### config.mk
export PLATFORM = asap7
export DESIGN_NAME = segment_capture
export DESIGN_NICKNAME = d
export VERILOG_FILES = /design/src/rtl/segment_capture.sv
export SDC_FILE = /design/constraint.sdc
export NUM_CORES = 1
export LEC_CHECK = 0
export BUFFER_PORTS_ARGS = -buffer_cell BUFx2_ASAP7_75t_R
export CAP_MARGIN = 10
export CELL_PAD_IN_SITES_DETAIL_PLACEMENT = 1
export CELL_PAD_IN_SITES_GLOBAL_PLACEMENT = 1
export CORE_ASPECT_RATIO = 1.1
export CORE_MARGIN = 2
export CORE_UTILIZATION = 31
export CORNER = BC
export CTS_BUF_LIST = BUFx16f_ASAP7_75t_R
export DETAILED_ROUTE_END_ITERATION = 8
export GPL_ROUTABILITY_DRIVEN = 0
export PLACE_DENSITY = 0.53
export REMOVE_ABC_BUFFERS = 1
export SETUP_SLACK_MARGIN = 2.0
export SYNTH_ARGS = -nofsm -noshare
export SYNTH_HDL_FRONTEND = slang
export SYNTH_SLANG_ARGS = --single-unit
### constraint.sdc
# times in ps, capacitances in fF
create_clock -name clock -period 420 [get_ports clock]
set_input_delay 63 -clock clock [delete_from_list [all_inputs] [get_ports clock]]
set_output_delay 63 -clock clock [all_outputs]
set_load 1 [all_outputs]
### src/rtl/segment_capture.sv
// segment_capture: receiver/decoder for a multiplexed 4-digit 7-segment clock display stream.
// Registers and glitch-filters digit-select/segment lines, decodes each stable pattern to
// BCD, assembles a 4-digit frame, range-checks it and publishes {hours, minutes} once two
// identical consecutive frames have been seen.
//
// Ports:
//   clock        system clock
//   reset        synchronous reset, active low
//   bytee[3:0]   digit select, one-hot: 0=min ones, 1=min tens, 2=hour ones, 3=hour tens
//   segment[6:0] segment pattern {g,f,e,d,c,b,a}, active high
//   data_out     {hours[5:0], minutes[5:0]} binary, held between updates
//   data_valid   one-cycle pulse when data_out updates
//   seg_err      one-cycle pulse: accepted digit had an undecodable pattern
//   range_err    one-cycle pulse: complete frame out of range
//   timeout_err  one-cycle pulse: frame not completed in time
module segment_capture #(
  parameter int unsigned STABLE_CYCLES = 4,
  parameter int unsigned TIMEOUT       = 4096
) (
  input  logic        clock,
  input  logic        reset,
  input  logic [3:0]  bytee,
  input  logic [6:0]  segment,
  output logic [11:0] data_out,
  output logic        data_valid,
  output logic        seg_err,
  output logic        range_err,
  output logic        timeout_err
);

  typedef enum logic [1:0] {StIdle, StCollect, StCheck} state_e;

  // Count value seen in the cycle before the dwell reaches STABLE_CYCLES samples.
  localparam logic [3:0]  AcceptCnt = 4'(STABLE_CYCLES - 2);
  localparam logic [15:0] TmoLast   = 16'(TIMEOUT - 1);

  state_e           state_q, state_d;
  logic [3:0]       byte_q, byte_d, byte_p_q, byte_p_d;
  logic [6:0]       seg_q, seg_d, seg_p_q, seg_p_d;
  logic [3:0]       cnt_q, cnt_d;
  logic [3:0]       mask_q, mask_d;
  logic [3:0][3:0]  dig_q, dig_d;
  logic [15:0]      tmo_q, tmo_d;
  logic [15:0]      last_q, last_d;
  logic             last_vld_q, last_vld_d;
  logic [11:0]      out_q, out_d;
  logic             valid_q, valid_d;
  logic             seg_err_q, seg_err_d;
  logic             range_err_q, range_err_d;
  logic             tmo_err_q, tmo_err_d;

  logic       same, one_hot, accept, dec_ok;
  logic [3:0] dec_val;
  logic [3:0] mask_new;
  logic [6:0] hrs, mins;

  always_comb begin
    dec_ok  = 1'b1;
    dec_val = 4'd0;
    case (seg_q)
      7'h3F:   dec_val = 4'd0;
      7'h06:   dec_val = 4'd1;
      7'h5B:   dec_val = 4'd2;
      7'h4F:   dec_val = 4'd3;
      7'h66:   dec_val = 4'd4;
      7'h6D:   dec_val = 4'd5;
      7'h7D:   dec_val = 4'd6;
      7'h07:   dec_val = 4'd7;
      7'h7F:   dec_val = 4'd8;
      7'h6F:   dec_val = 4'd9;
      default: dec_ok  = 1'b0;
    endcase
  end

  always_comb begin
    byte_d      = bytee;
    seg_d       = segment;
    byte_p_d    = byte_q;
    seg_p_d     = seg_q;
    state_d     = state_q;
    mask_d      = mask_q;
    dig_d       = dig_q;
    tmo_d       = tmo_q;
    last_d      = last_q;
    last_vld_d  = last_vld_q;
    out_d       = out_q;
    valid_d     = 1'b0;
    seg_err_d   = 1'b0;
    range_err_d = 1'b0;
    tmo_err_d   = 1'b0;

    same    = (byte_q == byte_p_q) && (seg_q == seg_p_q);
    one_hot = (byte_q != 4'd0) && ((byte_q & (byte_q - 4'd1)) == 4'd0);
    if (!same)                cnt_d = 4'd0;
    else if (cnt_q == 4'hF)   cnt_d = cnt_q;
    else                      cnt_d = cnt_q + 4'd1;
    accept = same && (cnt_q == AcceptCnt) && one_hot;

    mask_new = mask_q | byte_q;
    hrs      = 7'(dig_q[3]) * 7'd10 + 7'(dig_q[2]);
    mins     = 7'(dig_q[1]) * 7'd10 + 7'(dig_q[0]);

    unique case (state_q)
      StIdle: begin
        tmo_d = 16'd0;
        if (accept) begin
          if (!dec_ok) begin
            seg_err_d = 1'b1;
            mask_d    = 4'd0;
          end else begin
            for (int i = 0; i < 4; i++) begin
              if (byte_q[i]) dig_d[i] = dec_val;
            end
            mask_d  = mask_new;
            state_d = StCollect;
          end
        end
      end
      StCollect: begin
        tmo_d = tmo_q + 16'd1;
        // Timeout has priority: a digit accepted in the same cycle is dropped.
        if (tmo_q == TmoLast) begin
          tmo_err_d = 1'b1;
          mask_d    = 4'd0;
          tmo_d     = 16'd0;
          state_d   = StIdle;
        end else if (accept) begin
          if (!dec_ok) begin
            seg_err_d = 1'b1;
            mask_d    = 4'd0;
            tmo_d     = 16'd0;
            state_d   = StIdle;
          end else begin
            for (int i = 0; i < 4; i++) begin
              if (byte_q[i]) dig_d[i] = dec_val;
            end
            mask_d = mask_new;
            if (mask_new == 4'hF) state_d = StCheck;
          end
        end
      end
      StCheck: begin
        tmo_d   = 16'd0;
        mask_d  = 4'd0;
        state_d = StIdle;
        if (hrs > 7'd23 || mins > 7'd59) begin
          range_err_d = 1'b1;
          last_vld_d  = 1'b0;
        end else begin
          // Publish only when this frame repeats the previous in-range frame.
          if (last_vld_q && (dig_q == last_q)) begin
            out_d   = {hrs[5:0], mins[5:0]};
            valid_d = 1'b1;
          end
          last_d     = dig_q;
          last_vld_d = 1'b1;
        end
      end
      default: state_d = StIdle;
    endcase
  end

  always_ff @(posedge clock) begin
    if (!reset) begin
      state_q     <= StIdle;
      byte_q      <= 4'd0;
      seg_q       <= 7'd0;
      byte_p_q    <= 4'd0;
      seg_p_q     <= 7'd0;
      cnt_q       <= 4'd0;
      mask_q      <= 4'd0;
      dig_q       <= '0;
      tmo_q       <= 16'd0;
      last_q      <= 16'd0;
      last_vld_q  <= 1'b0;
      out_q       <= 12'd0;
      valid_q     <= 1'b0;
      seg_err_q   <= 1'b0;
      range_err_q <= 1'b0;
      tmo_err_q   <= 1'b0;
    end else begin
      state_q     <= state_d;
      byte_q      <= byte_d;
      seg_q       <= seg_d;
      byte_p_q    <= byte_p_d;
      seg_p_q     <= seg_p_d;
      cnt_q       <= cnt_d;
      mask_q      <= mask_d;
      dig_q       <= dig_d;
      tmo_q       <= tmo_d;
      last_q      <= last_d;
      last_vld_q  <= last_vld_d;
      out_q       <= out_d;
      valid_q     <= valid_d;
      seg_err_q   <= seg_err_d;
      range_err_q <= range_err_d;
      tmo_err_q   <= tmo_err_d;
    end
  end

  assign data_out    = out_q;
  assign data_valid  = valid_q;
  assign seg_err     = seg_err_q;
  assign range_err   = range_err_q;
  assign timeout_err = tmo_err_q;

endmodule

==> impl_metrics.yaml, run 1 <==
synthesis:
  synth-main-ff-cell: "DFFHQNx1"
  yosys.area.top_type: "DFFHQNx1"
  yosysUniqueCellTypes: 46
  syn_area_um2: 81.28
  async_flop_share: 0
  synth_area_leaders: "DFFHQNx1 35%, XOR2x2 5.5%, OR4x1 5.0%, AND2x2 4.4%, INVx1 4.4%"
  syn_avg_cell_area_um2: 0.1368
  ys_ff_latch: 97
  seq_area_frac_synth: 0.3480
  synth_warnings: 1
  yosys.area.top_type_share: 0.3480
  syn-instance-count: 594
drt:
  drtIter0Drc: 95
  vias: 4993
  detail-route-antenna-nets: 0
  routedWlPerCell_um: 2.180
  drt_first_pass_iters: 3
  vias_per_cell: 6.812
  drc: 0
  finalWirelength_um: 1598
timing:
  slew_viol_final: 0
  holdWs_ps: 34.04
  period_needed_ps: 390.8
  rsz0062_at_grt: "false"
  fmax_ghz: 2.559
  fin_crit_sh: 0.9304
  fin_skew_ps: 4.015
  fin_tns_setup_ps: 0
  finalSetupViolCount: 0
  relSlewSlack: 0.5388
  worstMarginPinSlew_ps: 147.6
  hold_violations: 0
floorplan:
  dieHeight_um: 20.98
  coreArea_um2: 256.7
  start_util: 0.3166
  rows: 62
  io_pins: 29
  dieArea_um2: 407.9
  die_w_um: 19.44
layout:
  layout.nets: 621
  syn_to_final_growth_pct: 8.394
  multi_input_area_um2: 45.65
  num_antenna_cells: 0
  ff_latch_area_um2: 28.29
  drive_gt1_frac: 0.3842
  fill_cells: 1418
  stdcell_count: 733
  final_core_util: 0.3432
clock_network:
  cts_root_buf: "BUFx16f"
  htreeDepth: 3
  clockBufferDepth: 2
  cts_resized: 0
  cts_sinks: 97
  cts_buffers: 9
  cts_tree: "done"
  insertion_delay_ps: 40
  cts.clk_slew.worst_paths_ps: 12
setup_path:
  slowest_stage: "FAx1"
  critPathCaptureType: "flip-flop"
  cp_data_arrival_time_ps: 416
  path_class: "reg2reg"
  cp-startpoint: "dig_q[9]"
  path_cells: "NOR2x1 -> FAx1 -> INVx1 -> FAx1 -> AOI211x1 -> OA21x2 -> OA21x2 -> OR4x1 -> OR5x1 -> AOI21x1"
  cp.required_ps: 445
  cp_top_family: "adder cells"
  worst-r2r-cell-count: 10
  setup.reg_to_reg.worst_slack_ps: 29
  cpPeakStageDelay_ps: 96
  path_buf_inv: 1
  r2r-start: "dig_q[9]"
  startpoint_type: "flip-flop"
  crit_fanout: 12
  worst_r2r_endpoint: "data_out[4]"
global_routing:
  grt-ovfl-total: 0
  grt_use_m2: 0.1055
  grt_busiest_layer: "M2"
  grt_pass1_vias: 4867
  grt_max_degree: 74
  grt_util_all_layers: 0.04784
  gr-usage-m3: 0.1005
  grt_pass1_wl_um: 2522
  m4_usage: 0.01252
worst_hold_path:
  min_to: "seg_p_d[5]"
  hp-class: "in2reg"
  hold_start: "segment[5]"
  whs_path_depth: 2
place:
  dp_hpwl_um: 1172
  placed_cells: 714
  port_buffers: 28
pwr:
  powerDensity_nw_per_um2: 8916
  total_power_uw: 785.5
  power.leakage_uw: 0.05820
  ir_drop_mv: 3.358
flow_run:
  max_cap_viol_count: 0
status:
  status: "complete, no violations"
[registers in the layout (all words and copies together) (netlist names)]
register and count:
byte_p_d 4, byte_p_q 4, cnt_q 4, data_out 12, data_valid 1, dig_q 16, last_q 16, last_vld_q 1
mask_q 4, range_err 1, seg_err 1, seg_p_d 7, seg_p_q 7, state_q 2, timeout_err 1, tmo_q 16
[power by group]
part	total, uW	leakage (uW)	internal [uW]	switching, uW
combinational	30.1	0.0384	15.5	14.6
sequential	359	0.0159	352	7.36
clock	396	0.00387	243	153
[cell families (layout without fill, tap and decap cells)]
logic type,count (synthesis),count (layout),share of synthesized area
AO/OA/AOI/OAI,119,119,0.2041
XOR/XNOR,38,38,0.07552
adder cells (fa/ha/maj),8,8,0.01650
buffers and inverters,122,137,0.09040
flip-flops,97,97,0.3480
AND/OR/NAND/NOR,210,210,0.2655
[how the worst max path moves through the flow]
stage | slack (ps) | cells past startpoint | endpoint
floorplan | -19 | 10 | last_q[0]
detailed placement | 4 | 10 | data_out[1]
global route | 13 | 10 | data_out[4]
CTS | 8 | 10 | data_out[1]
global placement | 11 | 10 | data_out[1]
finish | 29 | 10 | data_out[4]
[metrics by stage]
stage | worst slack (ps) | cell area, um2
after floorplan | -19.07 | 77.48
after global placement | 10.54 | 83.92
after detailed placement | 4.075 | 83.92
after CTS | 7.870 | 87.84
after global routing | 13.18 | 88.11
final | 29.25 | 88.11
[layout by cell type (no fill, tap or decap), types with 5 or more instances in the layout]
master    instances
BUFx16f          11
BUFx2            28
NOR2x1            9
AND4x1           15
DFFHQNx1         97
BUFx3            12
AND3x1           19
OA211x2          19
OR4x1            40
XOR2x2           28
AOI21x1           9
NAND2x1          25
XNOR2x2           7
OR3x1            21
AO21x2            6
OA31x2           16
AND3x4            6
INVx1            81
OA21x2           20
AO221x1           5
AO31x2            5
AND2x2           41
AO21x1            8
OR2x2            11
OAI21x1          15
[layer usage]
| layer | share of wire | wire, um |
|---|---|---|
| M7 | 0 | 0 |
| M6 | 0 | 0 |
| M5 | 0.018 | 29 |
| M2 | 0.43 | 693 |
| M3 | 0.51 | 813 |
| M4 | 0.039 | 62 |
[cell type report]
type,count,area share
Clock buffer,11,0.04005
Sequential cell,97,0.3210
Tap cell,124,0.04104
Clock inverter,5,0.004468
Inverter,81,0.04021
Multi-Input combinational cell,375,0.5181
Timing Repair Buffer,40,0.03508
[synth_stat cells, types with 5 or more instances]
master and n:
DFFHQNx1 97, INVx1 81, AND2x2 41, OR4x1 40, XOR2x2 28, BUFx2 27
NAND2x1 25, OR3x1 21, OA21x2 20, AND3x1 19, OA211x2 19, OA31x2 16
AND4x1 15, OAI21x1 15, OR2x2 11, AOI21x1 9, NOR2x1 9, AO21x1 8
BUFx6f 7, XNOR2x2 7, AND3x4 6, AO21x2 6, AO221x1 5, AO31x2 5
BUFx3 5
[what timing repair did]
item                                    CTS  global route
endpoints found under the setup margin    0            15
hold buffers                              0             0
setup buffers                             0             3
Power figures use the tool's default switching activity.
==> run 2, diff against run 1 <==
--- a/config.mk
+++ b/config.mk
@@ -17,6 +17,7 @@
 export DETAILED_ROUTE_END_ITERATION = 8
 export GPL_ROUTABILITY_DRIVEN = 0
 export PLACE_DENSITY = 0.53
+export RECOVER_POWER = 25
 export REMOVE_ABC_BUFFERS = 1
 export SETUP_SLACK_MARGIN = 2.0
 export SYNTH_ARGS = -nofsm -noshare
==> run 2 against run 1 <==
Compared with the run above: core utilization about the same; first-iteration DRC count unchanged; combinational power about the same; largest power group unchanged.
==> impl_metrics.yaml, run 2 (synthesis gave the netlist of run 1 again) <==
status:
  status: "complete, no violations"
layout:
  stdcell_count: 733
  multi_input_area_um2: 45.65
  fill_cells: 1419
  drive_gt1_frac: 0.3842
  syn_to_final_growth_pct: 8.376
  layout.nets: 621
  num_antenna_cells: 0
  final_core_util: 0.3431
  ff_latch_area_um2: 28.29
  reg_top3: "dig_q (16), last_q (16), tmo_q (16)"
  mostFrequentLayoutCell: "DFFHQNx1"
  layout_common_cells: "97 x DFFHQNx1, 81 x INVx1, 41 x AND2x2, 40 x OR4x1, 29 x BUFx2"
floorplan:
  dieHeight_um: 20.98
  dieArea_um2: 407.9
  start_util: 0.3166
  io_pins: 29
  rows: 62
  die_w_um: 19.44
  coreArea_um2: 256.7
worst_hold_path:
  whs_path_depth: 2
  hp-class: "in2reg"
  min_to: "seg_p_d[5]"
  hold_start: "segment[5]"
timing:
  hold_violations: 0
  period_needed_ps: 390.8
  fin_skew_ps: 4.015
  finalSetupViolCount: 0
  fmax_ghz: 2.559
  fin_tns_setup_ps: 0
  holdWs_ps: 34.04
  worstMarginPinSlew_ps: 204.7
  rsz0062_at_grt: "false"
  relSlewSlack: 0.3604
  slew_viol_final: 0
  fin_crit_sh: 0.9304
clock_network:
  cts_resized: 0
  insertion_delay_ps: 40
  hold_buffers: 0
  cts_root_buf: "BUFx16f"
  cts_tree: "done"
  htreeDepth: 3
  clockBufferDepth: 2
  postCtsSetupBuffers: 0
  cts_buffers: 9
  cts_sinks: 97
  cts.clk_slew.worst_paths_ps: 12
global_routing:
  grt_max_degree: 74
  grt-ovfl-total: 0
  grt_pass1_wl_um: 2522
  grt_pass1_vias: 4867
  grt_util_all_layers: 0.04784
setup_path:
  worst-r2r-cell-count: 10
  cp.required_ps: 449
  setup.reg_to_reg.worst_slack_ps: 29
  cp_data_arrival_time_ps: 420
  critPathCaptureType: "flip-flop"
  path_class: "reg2reg"
  r2r-start: "dig_q[9]"
  worst_r2r_endpoint: "data_out[2]"
  startpoint_type: "flip-flop"
  crit_fanout: 28
place:
  placed_cells: 714
  port_buffers: 28
  dp_hpwl_um: 1172
drt:
  finalWirelength_um: 1598
  routedWlPerCell_um: 2.180
  detail-route-antenna-nets: 0
  vias_per_cell: 6.812
  vias: 4993
  drtIter0Drc: 95
  drt_first_pass_iters: 3
  drc: 0
pwr:
  ir_drop_mv: 3.358
  powerDensity_nw_per_um2: 8918
  total_power_uw: 785.6
  power.leakage_uw: 0.05818
flow_run:
  max_cap_viol_count: 0
## run 2: cell types whose count changed in the layout (fill, tap and decap cells not counted)
cell	previous run	this run
BUFx2	28	29
BUFx3	12	11
## run 2: report_power, final
| part | internal, uW | switching (uW) |
|---|---|---|
| Combinational | 15.6 | 14.5 |
| Clock | 243 | 153 |
| Sequential | 352 | 7.36 |
| Total | 611 | 174 |
## run 2: worst max path at each step
stage	startpoint	to	slack (ps)	depth (start not counted)
after floorplan	dig_q[13]	last_q[0]	-19	10
after detailed placement	dig_q[9]	data_out[1]	4	10
final	dig_q[9]	data_out[2]	29	10
after global routing	dig_q[9]	data_out[1]	13	10
after CTS	dig_q[9]	data_out[1]	8	10
after global placement	dig_q[9]	data_out[1]	11	10
## run 2: worst max-delay path, stage by stage, from the launching register on
cell and delay, ps:
DFFHQNx1 46, NOR2x1 17, FAx1 18, INVx1 12
FAx1 99, MAJx2 44, AOI21x1 9, AO221x1 23
AO211x2 51, OA31x2 38, OA21x2 15
## run 2: final cells by class
type / instances / share of cell area
Inverter: 81 / 0.04022
Clock buffer: 11 / 0.04005
Multi-Input combinational cell: 375 / 0.5182
Tap cell: 124 / 0.04105
Clock inverter: 5 / 0.004469
Timing Repair Buffer: 40 / 0.03492
Sequential cell: 97 / 0.3211
## run 2: metal layers
layer	vias to the layer above	GRT usage	wire, um
M1	2058	-	-
M2	2790	0.1055	693
M3	125	0.1005	813
M4	20	0.01252	62
M5	0	0.01242	29
M6	0	0	0
M7	-	0	0
## run 2: per-stage QoR
step                      setup slack [ps]  instance area (um2)
after floorplan                     -19.07                77.48
after global placement               10.54                83.92
after detailed placement             4.075                83.92
after CTS                            7.870                87.84
after global routing                 12.95                88.09
final                                29.22                88.09
==> run 3, diff against run 2 <==
--- a/config.mk
+++ b/config.mk
@@ -10,7 +10,6 @@
 export CELL_PAD_IN_SITES_DETAIL_PLACEMENT = 1
 export CELL_PAD_IN_SITES_GLOBAL_PLACEMENT = 1
 export CORE_ASPECT_RATIO = 1.1
-export CORE_MARGIN = 2
 export CORE_UTILIZATION = 31
 export CORNER = BC
 export CTS_BUF_LIST = BUFx16f_ASAP7_75t_R
==> run 3 against run 2 <==
Compared with the run above: register-to-register slack better by 7 ps; total power is 0.22% higher; non-clock buffer count is 1 lower; first-iteration DRC count is 28% higher; sequential power hardly changed; largest cell class unchanged; critical path depth is 1 higher; combinational power hardly changed; clock power hardly changed; die area is 19% lower; routed wire length is 1.6% lower.
==> impl_metrics.yaml, run 3 (synthesis gave the netlist of run 1 again) <==
clock_network:
  cts.clk_slew.worst_paths_ps: 14
  clockBufferDepth: 2
  hold_buffers: 0
  cts_root_buf: "BUFx16f"
  cts_buffers: 9
  htreeDepth: 3
  postCtsSetupBuffers: 0
  cts_sinks: 97
  cts_resized: 0
  cts_tree: "done"
  insertion_delay_ps: 41
flow_run:
  max_cap_viol_count: 0
drt:
  drt_first_pass_iters: 2
  finalWirelength_um: 1572
  vias_per_cell: 6.884
  drtIter0Drc: 122
  detail-route-antenna-nets: 0
  drc: 0
  m2Wirelength_um: 667
  wl_m4_um: 59
  vias: 5039
  wl_m3_um: 816
  routedWlPerCell_um: 2.148
pwr:
  power.leakage_uw: 0.05802
  powerDensity_nw_per_um2: 8947
  ir_drop_mv: 3.508
timing:
  worstMarginPinSlew_ps: 207.2
  layout_setup_ws_ps: 36.11
  fin_crit_sh: 0.9140
  finalSetupViolCount: 0
  relSlewSlack: 0.3526
  fin_skew_ps: 4.569
  slew_viol_final: 0
  holdWs_ps: 33.05
  fmax_ghz: 2.605
  period_needed_ps: 383.9
  hold_violations: 0
  rsz0062_at_grt: "false"
floorplan:
  dieArea_um2: 331.0
  dieHeight_um: 18.98
  start_util: 0.3155
  coreArea_um2: 257.6
  die_w_um: 17.44
  rows: 62
  io_pins: 29
layout:
  num_antenna_cells: 0
  drive_gt1_frac: 0.3832
  layout.nets: 620
  finalInstanceArea_um2: 88.00
  reg_top3: "dig_q (16), last_q (16), tmo_q (16)"
  syn_to_final_growth_pct: 8.268
  mostFrequentLayoutCell: "DFFHQNx1"
  layout_common_cells: "97 x DFFHQNx1, 81 x INVx1, 41 x AND2x2, 40 x OR4x1, 29 x BUFx2"
  fill_cells: 1369
global_routing:
  grt_pass1_vias: 5100
  grt_max_degree: 74
  grt-ovfl-total: 0
  grt_util_all_layers: 0.05977
  grt_pass1_wl_um: 2546
setup_path:
  r2r-start: "dig_q[9]"
  cp-startpoint: "dig_q[9]"
  cp-endpoint: "data_out[1]"
  worst_r2r_endpoint: "data_out[1]"
  cpPeakStageDelay_ps: 88
  slowest_stage: "FAx1"
  crit_fanout: 28
  cp.required_ps: 449
  critPathCaptureType: "flip-flop"
  setup.reg_to_reg.worst_slack_ps: 36
  cp_data_arrival_time_ps: 413
  worst-r2r-cell-count: 11
  path_cells: "NOR2x1 -> FAx1 -> INVx1 -> FAx1 -> BUFx3 -> MAJx2 -> AOI21x1 -> AO221x1 -> AO211x2 -> OA31x2 -> OA21x2"
  crit_path_frequent_cell: "FAx1"
  path_class: "reg2reg"
  startpoint_type: "flip-flop"
status:
  status: "complete, no violations"
place:
  dp_hpwl_um: 1156
  port_buffers: 28
  dpl-instance-area_um2: 84.10
  post-place-ws_ps: 34.66
worst_hold_path:
  hp-class: "in2reg"
[run 3: report_power, final]
group	internal (uW)	switching [uW]	total, uW
clock network	243	154	397
registers	352	7.35	359
logic	15.7	14.8	30.5
total	611	176	787
[run 3: worst max-delay path, delay by kind of cell (launching register included)]
family,cells,cell delay [ps]
AOI/OAI and AO/OA,5,136
and+or+nand+nor,1,17
adders and majority gates,3,130
DFF,1,46
buffers and inverters,2,39
[run 3: final cells by class]
cell class	count	area, um2	share of cell area
Timing Repair Buffer	39	2.989	0.03396
Inverter	81	3.543	0.04026
Sequential cell	97	28.29	0.3214
Clock buffer	11	3.528	0.04009
Tap cell	124	3.616	0.04109
Clock inverter	5	0.3937	0.004473
Multi-Input combinational cell	375	45.65	0.5187
[run 3: worst min-delay path by stage]
stage,endpoint,start,depth (start not counted)
after floorplan,cnt_q[3],cnt_q[3],1
final,byte_p_d[2],bytee[2],2
after global routing,byte_p_d[2],bytee[2],2
after detailed placement,cnt_q[3],cnt_q[3],1
after global placement,cnt_q[3],cnt_q[3],1
after CTS,byte_p_d[3],bytee[3],2
[run 3: per-stage QoR]
stage                     power (uW)  setup TNS (ps)  std cells    util
after floorplan                389.9          -321.3        553       -
after global placement         400.0               0        716  0.3264
after detailed placement       400.3               0        716  0.3264
after CTS                      794.3               0        732  0.3417
after global routing           806.1               0        732  0.3416
final                          787.4               0        732  0.3416
[run 3: metal layers]
| layer | vias to the layer above | track usage | share of wire |
|---|---|---|---|
| M3 | 120 | 0.1268 | 0.52 |
| M6 | 0 | 0 | 0 |
| M4 | 22 | 0.01556 | 0.038 |
| M5 | 0 | 0.01503 | 0.018 |
| M2 | 2842 | 0.1316 | 0.42 |
| M7 | - | 0 | 0 |
| M1 | 2055 | - | - |
